`config.mk`:
```
export PLATFORM = ihp-sg13g2
export DESIGN_NAME = mux_scan_sequencer
export DESIGN_NICKNAME = d
export VERILOG_FILES = /design/src/rtl/mux_scan_sequencer_pkg.sv /design/src/rtl/mux_scan_sequencer_sel_counter.sv /design/src/rtl/mux_scan_sequencer.sv
export SDC_FILE = /design/constraint.sdc
export NUM_CORES = 1
export LEC_CHECK = 0
export BUFFER_PORTS_ARGS = -buffer_cell sg13g2_buf_2
export CAP_MARGIN = 20
export CORE_AREA = 25 25 88 91
export CTS_CLUSTER_SIZE = 5
export DETAILED_ROUTE_END_ITERATION = 6
export DIE_AREA = 0 0 113 116
export GPL_TIMING_DRIVEN = 0
export SYNTH_ARGS = -nofsm -noshare
export SYNTH_HDL_FRONTEND = slang
export SYNTH_HIERARCHICAL = 1
export SYNTH_SLANG_ARGS = --single-unit
```
`constraint.sdc`:
```
create_clock -name clk -period 1.7 [get_ports clk]
set_clock_uncertainty 0.15 [all_clocks]
set_input_delay 0.085 -clock clk [delete_from_list [all_inputs] [get_ports clk]]
set_output_delay 0.085 -clock clk [all_outputs]
set_load 0.005 [all_outputs]
```
`src/rtl/mux_scan_sequencer_pkg.sv`:
```
// Shared types and widths for the mux scan sequencer and its select counter.
package mux_scan_sequencer_pkg;

  typedef enum logic [1:0] {
    IDLE = 2'd0,
    SCAN = 2'd1,
    DONE = 2'd2
  } state_t;

  localparam int IDX_W = 3;
  localparam int CNT_W = 4;

endpackage

```
`src/rtl/mux_scan_sequencer_sel_counter.sv`:
```
// Select index / dwell counter: holds each index DWELL enabled cycles, stops at the last index.
module sel_counter_3b
  import mux_scan_sequencer_pkg::*;
#(
  parameter int DWELL = 1
) (
  input  logic             clk,
  input  logic             rst,
  input  logic             en,
  input  logic             clr,
  output logic [IDX_W-1:0] idx,
  output logic             tc
);

  localparam logic [CNT_W-1:0] DWELL_LAST = CNT_W'(DWELL - 1);
  localparam logic [IDX_W-1:0] IDX_LAST   = '1;

  logic [CNT_W-1:0] cnt;

  always_ff @(posedge clk or posedge rst) begin
    if (rst) begin
      idx <= '0;
      cnt <= '0;
    end else if (clr) begin
      idx <= '0;
      cnt <= '0;
    end else if (en) begin
      if (cnt == DWELL_LAST) begin
        cnt <= '0;
        // the last index is never wrapped; it parks until the next clear
        if (idx != IDX_LAST) idx <= idx + 1'b1;
      end else begin
        cnt <= cnt + 1'b1;
      end
    end
  end

  assign tc = (cnt == DWELL_LAST) && (idx == IDX_LAST);

endmodule

```
`src/rtl/mux_scan_sequencer.sv`:
```
// Scans a captured byte through a downstream 8:1 mux by stepping its select code.
// Optional MUX_SCAN_HOLD_EN adds a hold input that freezes the scan while asserted.
module mux_scan_sequencer
  import mux_scan_sequencer_pkg::*;
#(
  parameter int DWELL = 1
) (
  input  logic       clk,
  input  logic       rst,
`ifdef MUX_SCAN_HOLD_EN
  input  logic       hold,
`endif
  input  logic       load,
  input  logic [7:0] din,
  output logic       ready,
  output logic [7:0] I,
  output logic       S2,
  output logic       S1,
  output logic       S0,
  output logic       sel_valid,
  output logic       done
);
  // state | meaning
  // IDLE  | waiting for load, word and last select held
  // SCAN  | stepping select 000..111, DWELL cycles each
  // DONE  | one-cycle completion pulse

  state_t state, state_nxt;
  logic [IDX_W-1:0] idx;
  logic tc, cnt_en, cnt_clr, scan_hold, accept;

`ifdef MUX_SCAN_HOLD_EN
  assign scan_hold = hold;
`else
  assign scan_hold = 1'b0;
`endif

  assign accept  = (state == IDLE) && load;
  assign cnt_en  = (state == SCAN) && !scan_hold;
  assign cnt_clr = accept;

  sel_counter_3b #(.DWELL(DWELL)) u_sel_counter (
    .clk (clk),
    .rst (rst),
    .en  (cnt_en),
    .clr (cnt_clr),
    .idx (idx),
    .tc  (tc)
  );

  always_ff @(posedge clk or posedge rst) begin
    if (rst) state <= IDLE;
    else     state <= state_nxt;
  end

  always_comb begin
    state_nxt = state;
    case (state)
      IDLE:    if (load) state_nxt = SCAN;
      SCAN:    if (cnt_en && tc) state_nxt = DONE;
      DONE:    state_nxt = IDLE;
      default: state_nxt = IDLE;
    endcase
  end

  always_comb begin
    ready     = 1'b0;
    sel_valid = 1'b0;
    done      = 1'b0;
    case (state)
      IDLE:    ready     = 1'b1;
      SCAN:    sel_valid = 1'b1;
      DONE:    done      = 1'b1;
      default: ready     = 1'b0;
    endcase
  end

  always_ff @(posedge clk or posedge rst) begin
    if (rst)         I <= 8'h00;
    else if (accept) I <= din;
  end

  assign {S2, S1, S0} = idx;

endmodule
```
# After elaboration in Yosys (flattened, before gate mapping)
# Index checks and enable logic that the tools add are counted.
# totals
in_bits,11
ramBits,0
elab_cells,35
romBits,0
latch_bits,0
out_inout_bits,14
reg_bits,17
mem_count,0
# classes
bitwise,0
n_lt_le_gt_ge,0
n_eq_ne,6
n_shift,0
div_mod_pow,0
reduce_logical,10
n_mul,0
addsub,2
mux,13
# op_table
cell,n
$mux 3,4
$mux 4,3
$reduce_bool 2->1,3
$add 4x1->4 const B,1
$logic_not 4->1,1
$mux 2,2
$pmux 2 s2,1
$add 3x1->3 const B,1
$eq 3x3->1 const B,1
$logic_and 1x1->1,3
$mux 1,3
$ne 3x3->1 const B,1
$reduce_and 3->1,1
$eq 2x1->1 const B,1
$eq 2x2->1 const B,1
$logic_not 2->1,1
$ne 2x1->1 const B,1
$ne 2x2->1 const B,1
$reduce_and 2->1,1

# Logic depth before layout (Yosys ltp)
# Gate-level depths: netlist (run 1).
# logic_depth
ltp_word,5
mapped_depth,5
mapped_depth_nobuf,4

# Cells and area by module
# The synthesis (run 1) kept the hierarchy.
# by_module_without_submodules
mod,cells_per_inst,area_per_inst_um2,instances,seq_area_each_um2
mux_scan_sequencer,28,722.1,1,489.9
sel_counter_3b,33,616.9,1,342.9

# Worst setup path before layout (run 1)
# No wires, ideal clock.
# synth_timing
path_type,reg-to-reg
from,register state[0]
to,register u_sel_counter.cnt[3]
stages_incl_launch_ff,6
required_ns,1.428
path_buffers,1
arrival_time_ns,0.820
period_less_slack_ns,1.092
slack_ns,0.608
setup_ns,0.122
cell_sequence,dfrbpq_1 > nor2b_1 > buf_1 > nand4_1 > xor2_1 > nor2_1
# synth_via
elab_chain_len,3
elab_cells_between_ends,5
classes_between,1 x eq/ne; 1 x mux; 3 x reduce/logical
# synth_rtl
item,line_no,rtl
from (decl),mux_scan_sequencer.sv:28,"state_t state, state_nxt;"
from (signal assigned),mux_scan_sequencer.sv:53,else state <= state_nxt;
$logic_not 2->1,mux_scan_sequencer.sv:38,assign accept = (state == IDLE) && load;
$logic_and 1x1->1,mux_scan_sequencer.sv:38,
$mux 4 / $reduce_bool 2->1 (equally long branches),--,
to (signal assigned),mux_scan_sequencer_sel_counter.sv:33,cnt <= cnt + 1'b1;
to (decl),mux_scan_sequencer_sel_counter.sv:18,logic [CNT_W-1:0] cnt;
# Parallel ways exist; a longest one is shown, timed or not.
# A chain may end at the register's enable or synchronous reset.

# Worst setup path after layout (run 1)
# Same ends and word-level chain as after synthesis.

==> reports/summary.txt, run 1 <==
Final period utilization: 74.7%
Crit Path Max Fanout: 8
Tap cells: 0
Status: completed
Slew margin rel.: 88.3%
Hold Vio Cnt, Final: 0
Grt ovf: 0
TritonRoute pass-1 iters: 4
Clock Latency Late Sink: 0.19 ns
Remaining antenna violation count: 0
Pwr dens: 745 nW/um^2
Post-DP HPWL: 2.01 mm
ANT cells: 0
Post-synth net total: 72
Critical Setup Path Class: reg2reg
Initial antenna violation count: 0
# Post-CTS Setup Buffers: 0
Top post-synthesis cells by area: dfrbpq_1, mux2_1, and4_1
Die height: 116 um
Fillcell total: 244
Worst-margin pin slew: 0.294 ns
CTS clk-pin slew, worst paths: 0.06 ns
Die Footprint: 13100 um^2
Initial core utilization: 33.4%
Hold Path Class: reg2reg
Critical Path RT: 1.62 ns
Placement Rows: 17
Inserted Clock Buffers: 5
Area Overhead vs Synth: 35.9%
CTS H-Tree Depth: 2
Setup TNS: 0 ns
Synth top area share: 62.2%
Post-synthesis cell count: 61
Drt wl/cell: 24.1 um
I/O Buffers: 24
Routed WL: 2.58 mm
Total number of vias: 576
Remaining DRCs: 0
Max Freq: 0.787 GHz
Synthesized flop and latch total: 17
Register area share after synthesis: 62.2%
Power Total: 1.36 mW
CTS tree: built
Number of distinct library cells after synthesis: 20
# setup viols final: 0
Non-filler cells, final: 107
Largest net degree at the start of global routing: 9
Initial drt markers: 32
Place WS: 0.445 ns
LEAKAGE: 149 nW
Clock Tree Buf Depth: 2
Unrepaired setup endpoints after global routing: false
Number of global-route vias before repair: 643
Syn_area_per_cell: 22.0 um^2
RD Place Congestion: 0.542
Root buffer selected by CTS: buf_2
Max Slew Vio Count: 0
Number of I/O pins: 25
Dpl cells: 88
Worst setup EP type: register
Post-Syn Area: 1340 um^2
MaxCap Viol Count: 0
Core box area: 4010 um^2
Max-fanout violation count: 0
CP startpoint kind: register
Ys Warns: 4
Final net count: 117
Core Util, Final: 45.4%
Num Clock Sinks: 17
Share of cells above drive strength 1: 29.9%
Cell taking the most area after synthesis: dfrbpq_1
Crit path time final: 1.27 ns
Global Route Usage Sum: 2.91%
Die X: 113 um
CP Data Arrival Time: 1.19 ns
Vias per Instance: 5.38
Peak VDD IR: 10.4 mV
Worst setup margin: 0.430 ns
First-pass GRT wire length: 4.06 mm
[flip-flops by register name, indices dropped and copies added (netlist names)]
| register | cells |
|---|---|
| u_sel_counter/cnt | 4 |
| u_sel_counter/idx | 3 |
| state | 2 |
| I | 8 |
[power breakdown]
part / internal (mW) / switching (mW) / total [mW]
registers: 0.742 / 0.0672 / 0.809
logic: 0.237 / 0.157 / 0.394
clock network: 0.0636 / 0.0898 / 0.154
[critical path, stage by stage (launching register included)]
cell      delay, ns
dfrbpq_1       0.23
nor2b_1        0.16
buf_1          0.11
buf_1          0.17
nand4_1        0.16
xor2_1         0.12
nor2_1         0.06
[layout by cell type, fill, tap and decap left out, types with 2 or more instances in the layout]
cell           instances
dlygate4sd3_1         11
nor3_1                 2
inv_1                  8
nand2_1                2
dfrbpq_1              17
nor2b_1                2
a21oi_1                3
buf_2                 29
nand3_1                2
and4_1                 3
buf_1                  4
nand4_1                2
xor2_1                 3
nor2_1                 3
mux2_1                 8
nand2b_1               2
[cells by family (layout without fill, tap and decap cells)]
family	Yosys count	after routing	synth area share [%]
and+or+nand+nor	22	22	16.9
DFF	17	17	62.2
muxes	8	8	10.8
buffers and inverters	6	52	2.57
AOI/OAI and AO/OA	4	4	3.12
xor gates and xnor gates	4	4	4.34
[final timing paths]
check / endpoint / slack [ns] / from / cells after the start
min: state[0] / 0.15 / state[1] / 1
min reg2reg: state[0] / 0.15 / state[1] / 1
max: u_sel_counter/cnt[3] / 0.43 / state[0] / 6
min in group asynchronous: state[0] / 0.38 / rst / 3
max reg2reg: u_sel_counter/cnt[3] / 0.43 / state[0] / 6
max in group asynchronous: I[3] / 0.74 / rst / 4
[through the flow]
stage               cell area (um^2)  hold slack, ns
finish                          1820           0.149
global route                    1820           0.169
CTS                             1800         0.00160
detailed placement              1580           0.131
global placement                1560           0.120
floorplan                       1340          0.0470
[synth_stat cells]
| library cell | number |
|---|---|
| buf_1 | 1 |
| nor2_2 | 1 |
| nor2_1 | 3 |
| xnor2_1 | 1 |
| nand3_1 | 2 |
| and4_1 | 3 |
| a21oi_1 | 3 |
| a221oi_1 | 1 |
| mux2_1 | 8 |
| nand2b_1 | 2 |
| dfrbpq_1 | 17 |
| nand2_1 | 2 |
| nor4_2 | 1 |
| xor2_1 | 3 |
| nor3_1 | 2 |
| inv_1 | 5 |
| nand4_1 | 2 |
| nand2_2 | 1 |
| nor2b_1 | 2 |
| and2_1 | 1 |
[final cells by class]
type,count,area [um^2],share of cell area [%]
multi-input cells,38,472,25.9
plain buffers,1,7.26,0.399
clock buffers,5,45.4,2.49
repair buffers,38,419,23.0
flip-flops and latches,17,833,45.8
inverters,5,27.2,1.50
clock inverters,3,16.3,0.897
[timing repair]
action / CTS / global route
resized for setup: 0 / 0
hold buffers: 10 / 1
hold endpoints to repair: 9 / 2
[layer usage]
metal,routed length (um),part of all wire (%),vias to the layer above,global-route usage [%]
Metal2,1270,49,256,6.43
Metal4,13,0.50,0,0
Metal5,0,0,-,0
Metal3,1300,50,4,5.29
Metal1,-,-,316,-
Note: power is estimated with default switching activity, not from simulation.
==> run 2: changes to the inputs <==
Clock period 1.7 ns to 1.05 ns, I/O delays scaled along.
==> reports/summary.txt, run 2 (synthesis results as in run 1) <==
Non-filler cells, final: 113
Tap cells: 0
Worst Path Buf+Inv: 1
CTS tree: built
Root buffer selected by CTS: buf_2
CTS clk-pin slew, worst paths: 0.06 ns
Number of cells on the critical path: 5
Num Clock Sinks: 17
Dpl cells: 88
# setup viols final: 0
Max FFs per register: 8
Initial drt markers: 29
Clock Latency Late Sink: 0.19 ns
CTS H-Tree Depth: 2
Number of global-route vias before repair: 652
Grt ovf: 0
MaxCap Viol Count: 0
I/O Buffers: 24
Critical Path RT: 0.97 ns
Vias per Instance: 5.43
Post-placement cell area: 1580 um^2
Critical Setup Path Class: reg2reg
Global Route Usage Sum: 3.13%
RD Place Congestion: 0.543
Peak VDD IR: 17.1 mV
Worst-margin pin slew: 0.223 ns
Share of cells above drive strength 1: 38.9%
Core Util, Final: 47.7%
Core box area: 4010 um^2
Routed WL: 2.95 mm
Slowest cell on the critical path: dfrbpq_2
Placement Rows: 17
Worst Reg-to-Reg Cells: 5
Die height: 116 um
Worst Hold Depth: 1
Biggest regs: I: 8 flops, u_sel_counter/cnt: 4 flops, u_sel_counter/idx: 3 flops
Remaining antenna violation count: 0
CP startpoint kind: register
Unrepaired setup endpoints after global routing: true
Crit path time final: 1.03 ns
Die X: 113 um
Total number of vias: 614
Max Slew Vio Count: 0
Inserted Clock Buffers: 5
Fillcell total: 241
CP Data Arrival Time: 0.95 ns
Crit path max-delay family: simple AND/OR/NAND/NOR gates
Status: completed
LEAKAGE: 144 nW
Drt wl/cell: 26.1 um
Most common cell after layout, fill and taps aside: buf_2
TritonRoute pass-1 iters: 4
Largest reg by FF count: I
Area Overhead vs Synth: 42.8%
Initial antenna violation count: 0
Largest net degree at the start of global routing: 9
CP peak stage delay: 0.21 ns
Max-fanout violation count: 0
Post-DP HPWL: 2.04 mm
Remaining DRCs: 0
Final period utilization: 97.8%
Pwr dens: 1190 nW/um^2
First-pass GRT wire length: 4.23 mm
Worst setup EP type: register
Die Footprint: 13100 um^2
Hold Path Class: reg2reg
Slew margin rel.: 91.1%
Clock Tree Buf Depth: 2
Number of I/O pins: 25
Commonest non-fill, non-tap cells in the layout: buf_2, dfrbpq_1, dlygate4sd3_1, mux2_1, inv_1
Hold Vio Cnt, Final: 0
Final Instance Area: 1910 um^2
Initial core utilization: 33.4%
ANT cells: 0
Cell Chain, Critical Path: nor4_2 -> buf_2 -> and4_1 -> nand2b_1 -> a21oi_1
Max Freq: 0.974 GHz
Final net count: 123
Crit Path Max Fanout: 5
-- run 2: cell types whose count changed in the layout (fill, tap and decap cells not counted), moves of 2 or more --
cell      before  now
buf_8          0    2
buf_2         29   31
dfrbpq_2       0    5
dfrbpq_1      17   12
buf_1          4    6
-- run 2: cell type report --
| class | instances | area [um^2] | area share [%] |
|---|---|---|---|
| multi-input cells | 38 | 475 | 24.9 |
| flip-flops and latches | 17 | 842 | 44.0 |
| clock buffers | 5 | 45.4 | 2.37 |
| clock inverters | 3 | 16.3 | 0.854 |
| repair buffers | 45 | 504 | 26.4 |
| inverters | 5 | 29.0 | 1.52 |
-- run 2: worst paths after layout --
kind                                      start  endpoint  slack, ns
max                        u_sel_counter/cnt[2]  state[0]       0.02
min                                    state[1]  state[0]       0.16
max reg2reg                u_sel_counter/cnt[2]  state[0]       0.02
min reg2reg                            state[1]  state[0]       0.16
max in group asynchronous                   rst      I[2]       0.11
min in group asynchronous                   rst  state[0]       0.35
-- run 2: per-stage QoR --
stage	total power, mW	setup TNS [ns]	hold WS, ns	worst slack (ns)
final	2.28	0	0.158	0.0232
after global routing	2.42	-0.0813	0.175	-0.0307
after CTS	2.29	0	0.153	0.00726
after detailed placement	1.94	-0.842	0.0967	-0.180
after global placement	1.91	-0.181	0.0990	-0.0889
after floorplan	1.63	0	0.0152	0.00896
-- run 2: routing by layer --
metal   global-route usage [%]  wire length, um
Metal3                    5.68             1500
Metal2                    6.93             1450
Metal5                       0                0
Metal4                       0                4
-- run 2: what timing repair did --
action / 4_1_cts / 5_1_grt
endpoints found under the hold margin: 11 / 0
setup buffers: 4 / 4
pin swaps: 3 / 7
resized for setup: 7 / 5
endpoints found under the setup margin: 9 / 7
gates cloned: 0 / 0
hold buffers: 10 / 0
-- run 2: worst register-to-register path, stage delays in order (launching register included) --
cell and delay [ns]:
dfrbpq_2 0.21, nor4_2 0.13, buf_2 0.14, and4_1 0.16, nand2b_1 0.08, a21oi_1 0.05
-- run 2: where the power goes --
part	switching, mW	internal, mW
combinational	0.286	0.434
sequential	0.100	1.20
clock	0.149	0.103
==> run 3: changes to the inputs <==
Clock period 1.05 ns to 1.31 ns, I/O delays scaled along.
==> reports/summary.txt, run 3 (synthesis results as in run 1) <==
Status: completed
Crit Path Max Fanout: 8
Initial antenna violation count: 0
Most common cell after layout, fill and taps aside: buf_2
Initial drt markers: 37
Peak VDD IR: 13.6 mV
Crit path max-delay family: simple AND/OR/NAND/NOR gates
Clock Tree Buf Depth: 2
Seq pwr share: 59.4%
Max Freq: 0.843 GHz
Routed WL: 2.58 mm
Final net count: 117
Max-fanout violation count: 0
Worst Path Buf+Inv: 2
TritonRoute pass-1 iters: 4
Critical Setup Path Class: reg2reg
CP Data Arrival Time: 1.11 ns
Metal4 routed WL: 10 um
Die X: 113 um
I/O Buffers: 24
MaxCap Viol Count: 0
Clk pwr share: 11.3%
Remaining antenna violation count: 0
Total number of vias: 577
Max Slew Vio Count: 0
Worst setup EP type: register
CP startpoint kind: register
Inserted Clock Buffers: 5
Setup TNS: 0 ns
# Post-CTS Setup Buffers: 0
Core Util, Final: 45.5%
Power Total: 1.77 mW
Unrepaired setup endpoints after global routing: false
LEAKAGE: 148 nW
Biggest regs: I: 8 flops, u_sel_counter/cnt: 4 flops, u_sel_counter/idx: 3 flops
Vias per Instance: 5.39
Tap cells: 0
Root buffer selected by CTS: buf_2
Num Clock Sinks: 17
Number of global-route vias before repair: 651
Remaining DRCs: 0
Post-placement cell area: 1580 um^2
Commonest non-fill, non-tap cells in the layout: buf_2, dfrbpq_1, dlygate4sd3_1, inv_1, mux2_1
Hold Path Class: reg2reg
Crit path time final: 1.19 ns
RD Place Congestion: 0.542
ANT cells: 0
CTS clk-pin slew, worst paths: 0.06 ns
Largest net degree at the start of global routing: 9
Initial core utilization: 33.4%
Placement Rows: 17
Worst-margin pin slew: 0.296 ns
Hold Vio Cnt, Final: 0
Final period utilization: 90.5%
Max FFs per register: 8
Final Instance Area: 1830 um^2
Combinational Power Share: 29.3%
Cell Chain, Critical Path: nor2b_2 -> buf_1 -> buf_2 -> nand4_1 -> xor2_1 -> nor2_1
CTS tree: built
Area Overhead vs Synth: 36.3%
Core box area: 4010 um^2
Psw: 0.409 mW
Metal3 routed wirelength: 1.30 mm
Critical Path RT: 1.23 ns
Die Footprint: 13100 um^2
Grt ovf: 0
Routed length on Metal2: 1.28 mm
Post-DP HPWL: 2.01 mm
Slew margin rel.: 88.2%
Drt wl/cell: 24.1 um
Global Route Usage Sum: 2.90%
CTS H-Tree Depth: 2
Number of I/O pins: 25
# setup viols final: 0
First-pass GRT wire length: 4.06 mm
Slowest cell on the critical path: dfrbpq_1
Share of cells above drive strength 1: 31.8%
Switching share of power: 23.1%
Die height: 116 um
CP peak stage delay: 0.23 ns
Pwr dens: 970 nW/um^2
Largest reg by FF count: I
P_int: 1.36 mW
Clock Latency Late Sink: 0.19 ns
[run 3: cell count changes in the layout (fill, tap and decap cells not counted), sizes merged]
cell / previous run / this run
buf: 40 / 33
dlygate4sd3: 10 / 11
[run 3: worst paths after layout]
check,startpoint,end,slack [ns],cells after the start
min in group asynchronous,rst,state[0],0.36,3
max in group asynchronous,rst,I[3],0.37,4
min,state[1],state[0],0.16,1
max reg2reg,state[0],u_sel_counter/cnt[3],0.12,6
max,state[0],u_sel_counter/cnt[3],0.12,6
min reg2reg,state[1],state[0],0.16,1
[run 3: repair_timing]
action                                  4_1_cts  5_1_grt
endpoints found under the setup margin        0        2
hold endpoints to repair                     11        0
hold buffers                                 11        0
gates resized for setup                       0        2
[run 3: area by class of cell]
class | count | area [um^2]
inverters | 5 | 27.2
multi-input cells | 38 | 475
flip-flops and latches | 17 | 833
clock inverters | 3 | 16.3
plain buffers | 1 | 7.26
repair buffers | 38 | 421
fillers | 245 | 2180
clock buffers | 5 | 45.4
[run 3: power groups by stage]
stage	logic (mW)	clock network, mW	registers [mW]
final	0.518	0.200	1.05
after global routing	0.578	0.231	1.07
after detailed placement	0.482	0	1.06
after floorplan	0.248	0	1.05
after global placement	0.468	0	1.05
after CTS	0.522	0.204	1.05
[run 3: per-stage QoR]
stage | setup WS, ns | cells | hold slack (ns)
6_report | 0.124 | 107 | 0.161
5_1_grt | 0.0194 | 107 | 0.181
4_1_cts | 0.0336 | 107 | 0.151
3_5_place_dp | 0.0546 | 88 | 0.111
3_3_place_gp | 0.124 | 85 | 0.109
2_1_floorplan | 0.218 | 61 | 0.0275
[run 3: per-layer routing]
| layer | share of wire, % | up-vias | track usage (%) |
|---|---|---|---|
| Metal5 | 0 | - | 0 |
| Metal4 | 0.39 | 0 | 0 |
| Metal3 | 50 | 2 | 5.26 |
| Metal2 | 49 | 259 | 6.43 |
| Metal1 | - | 316 | - |
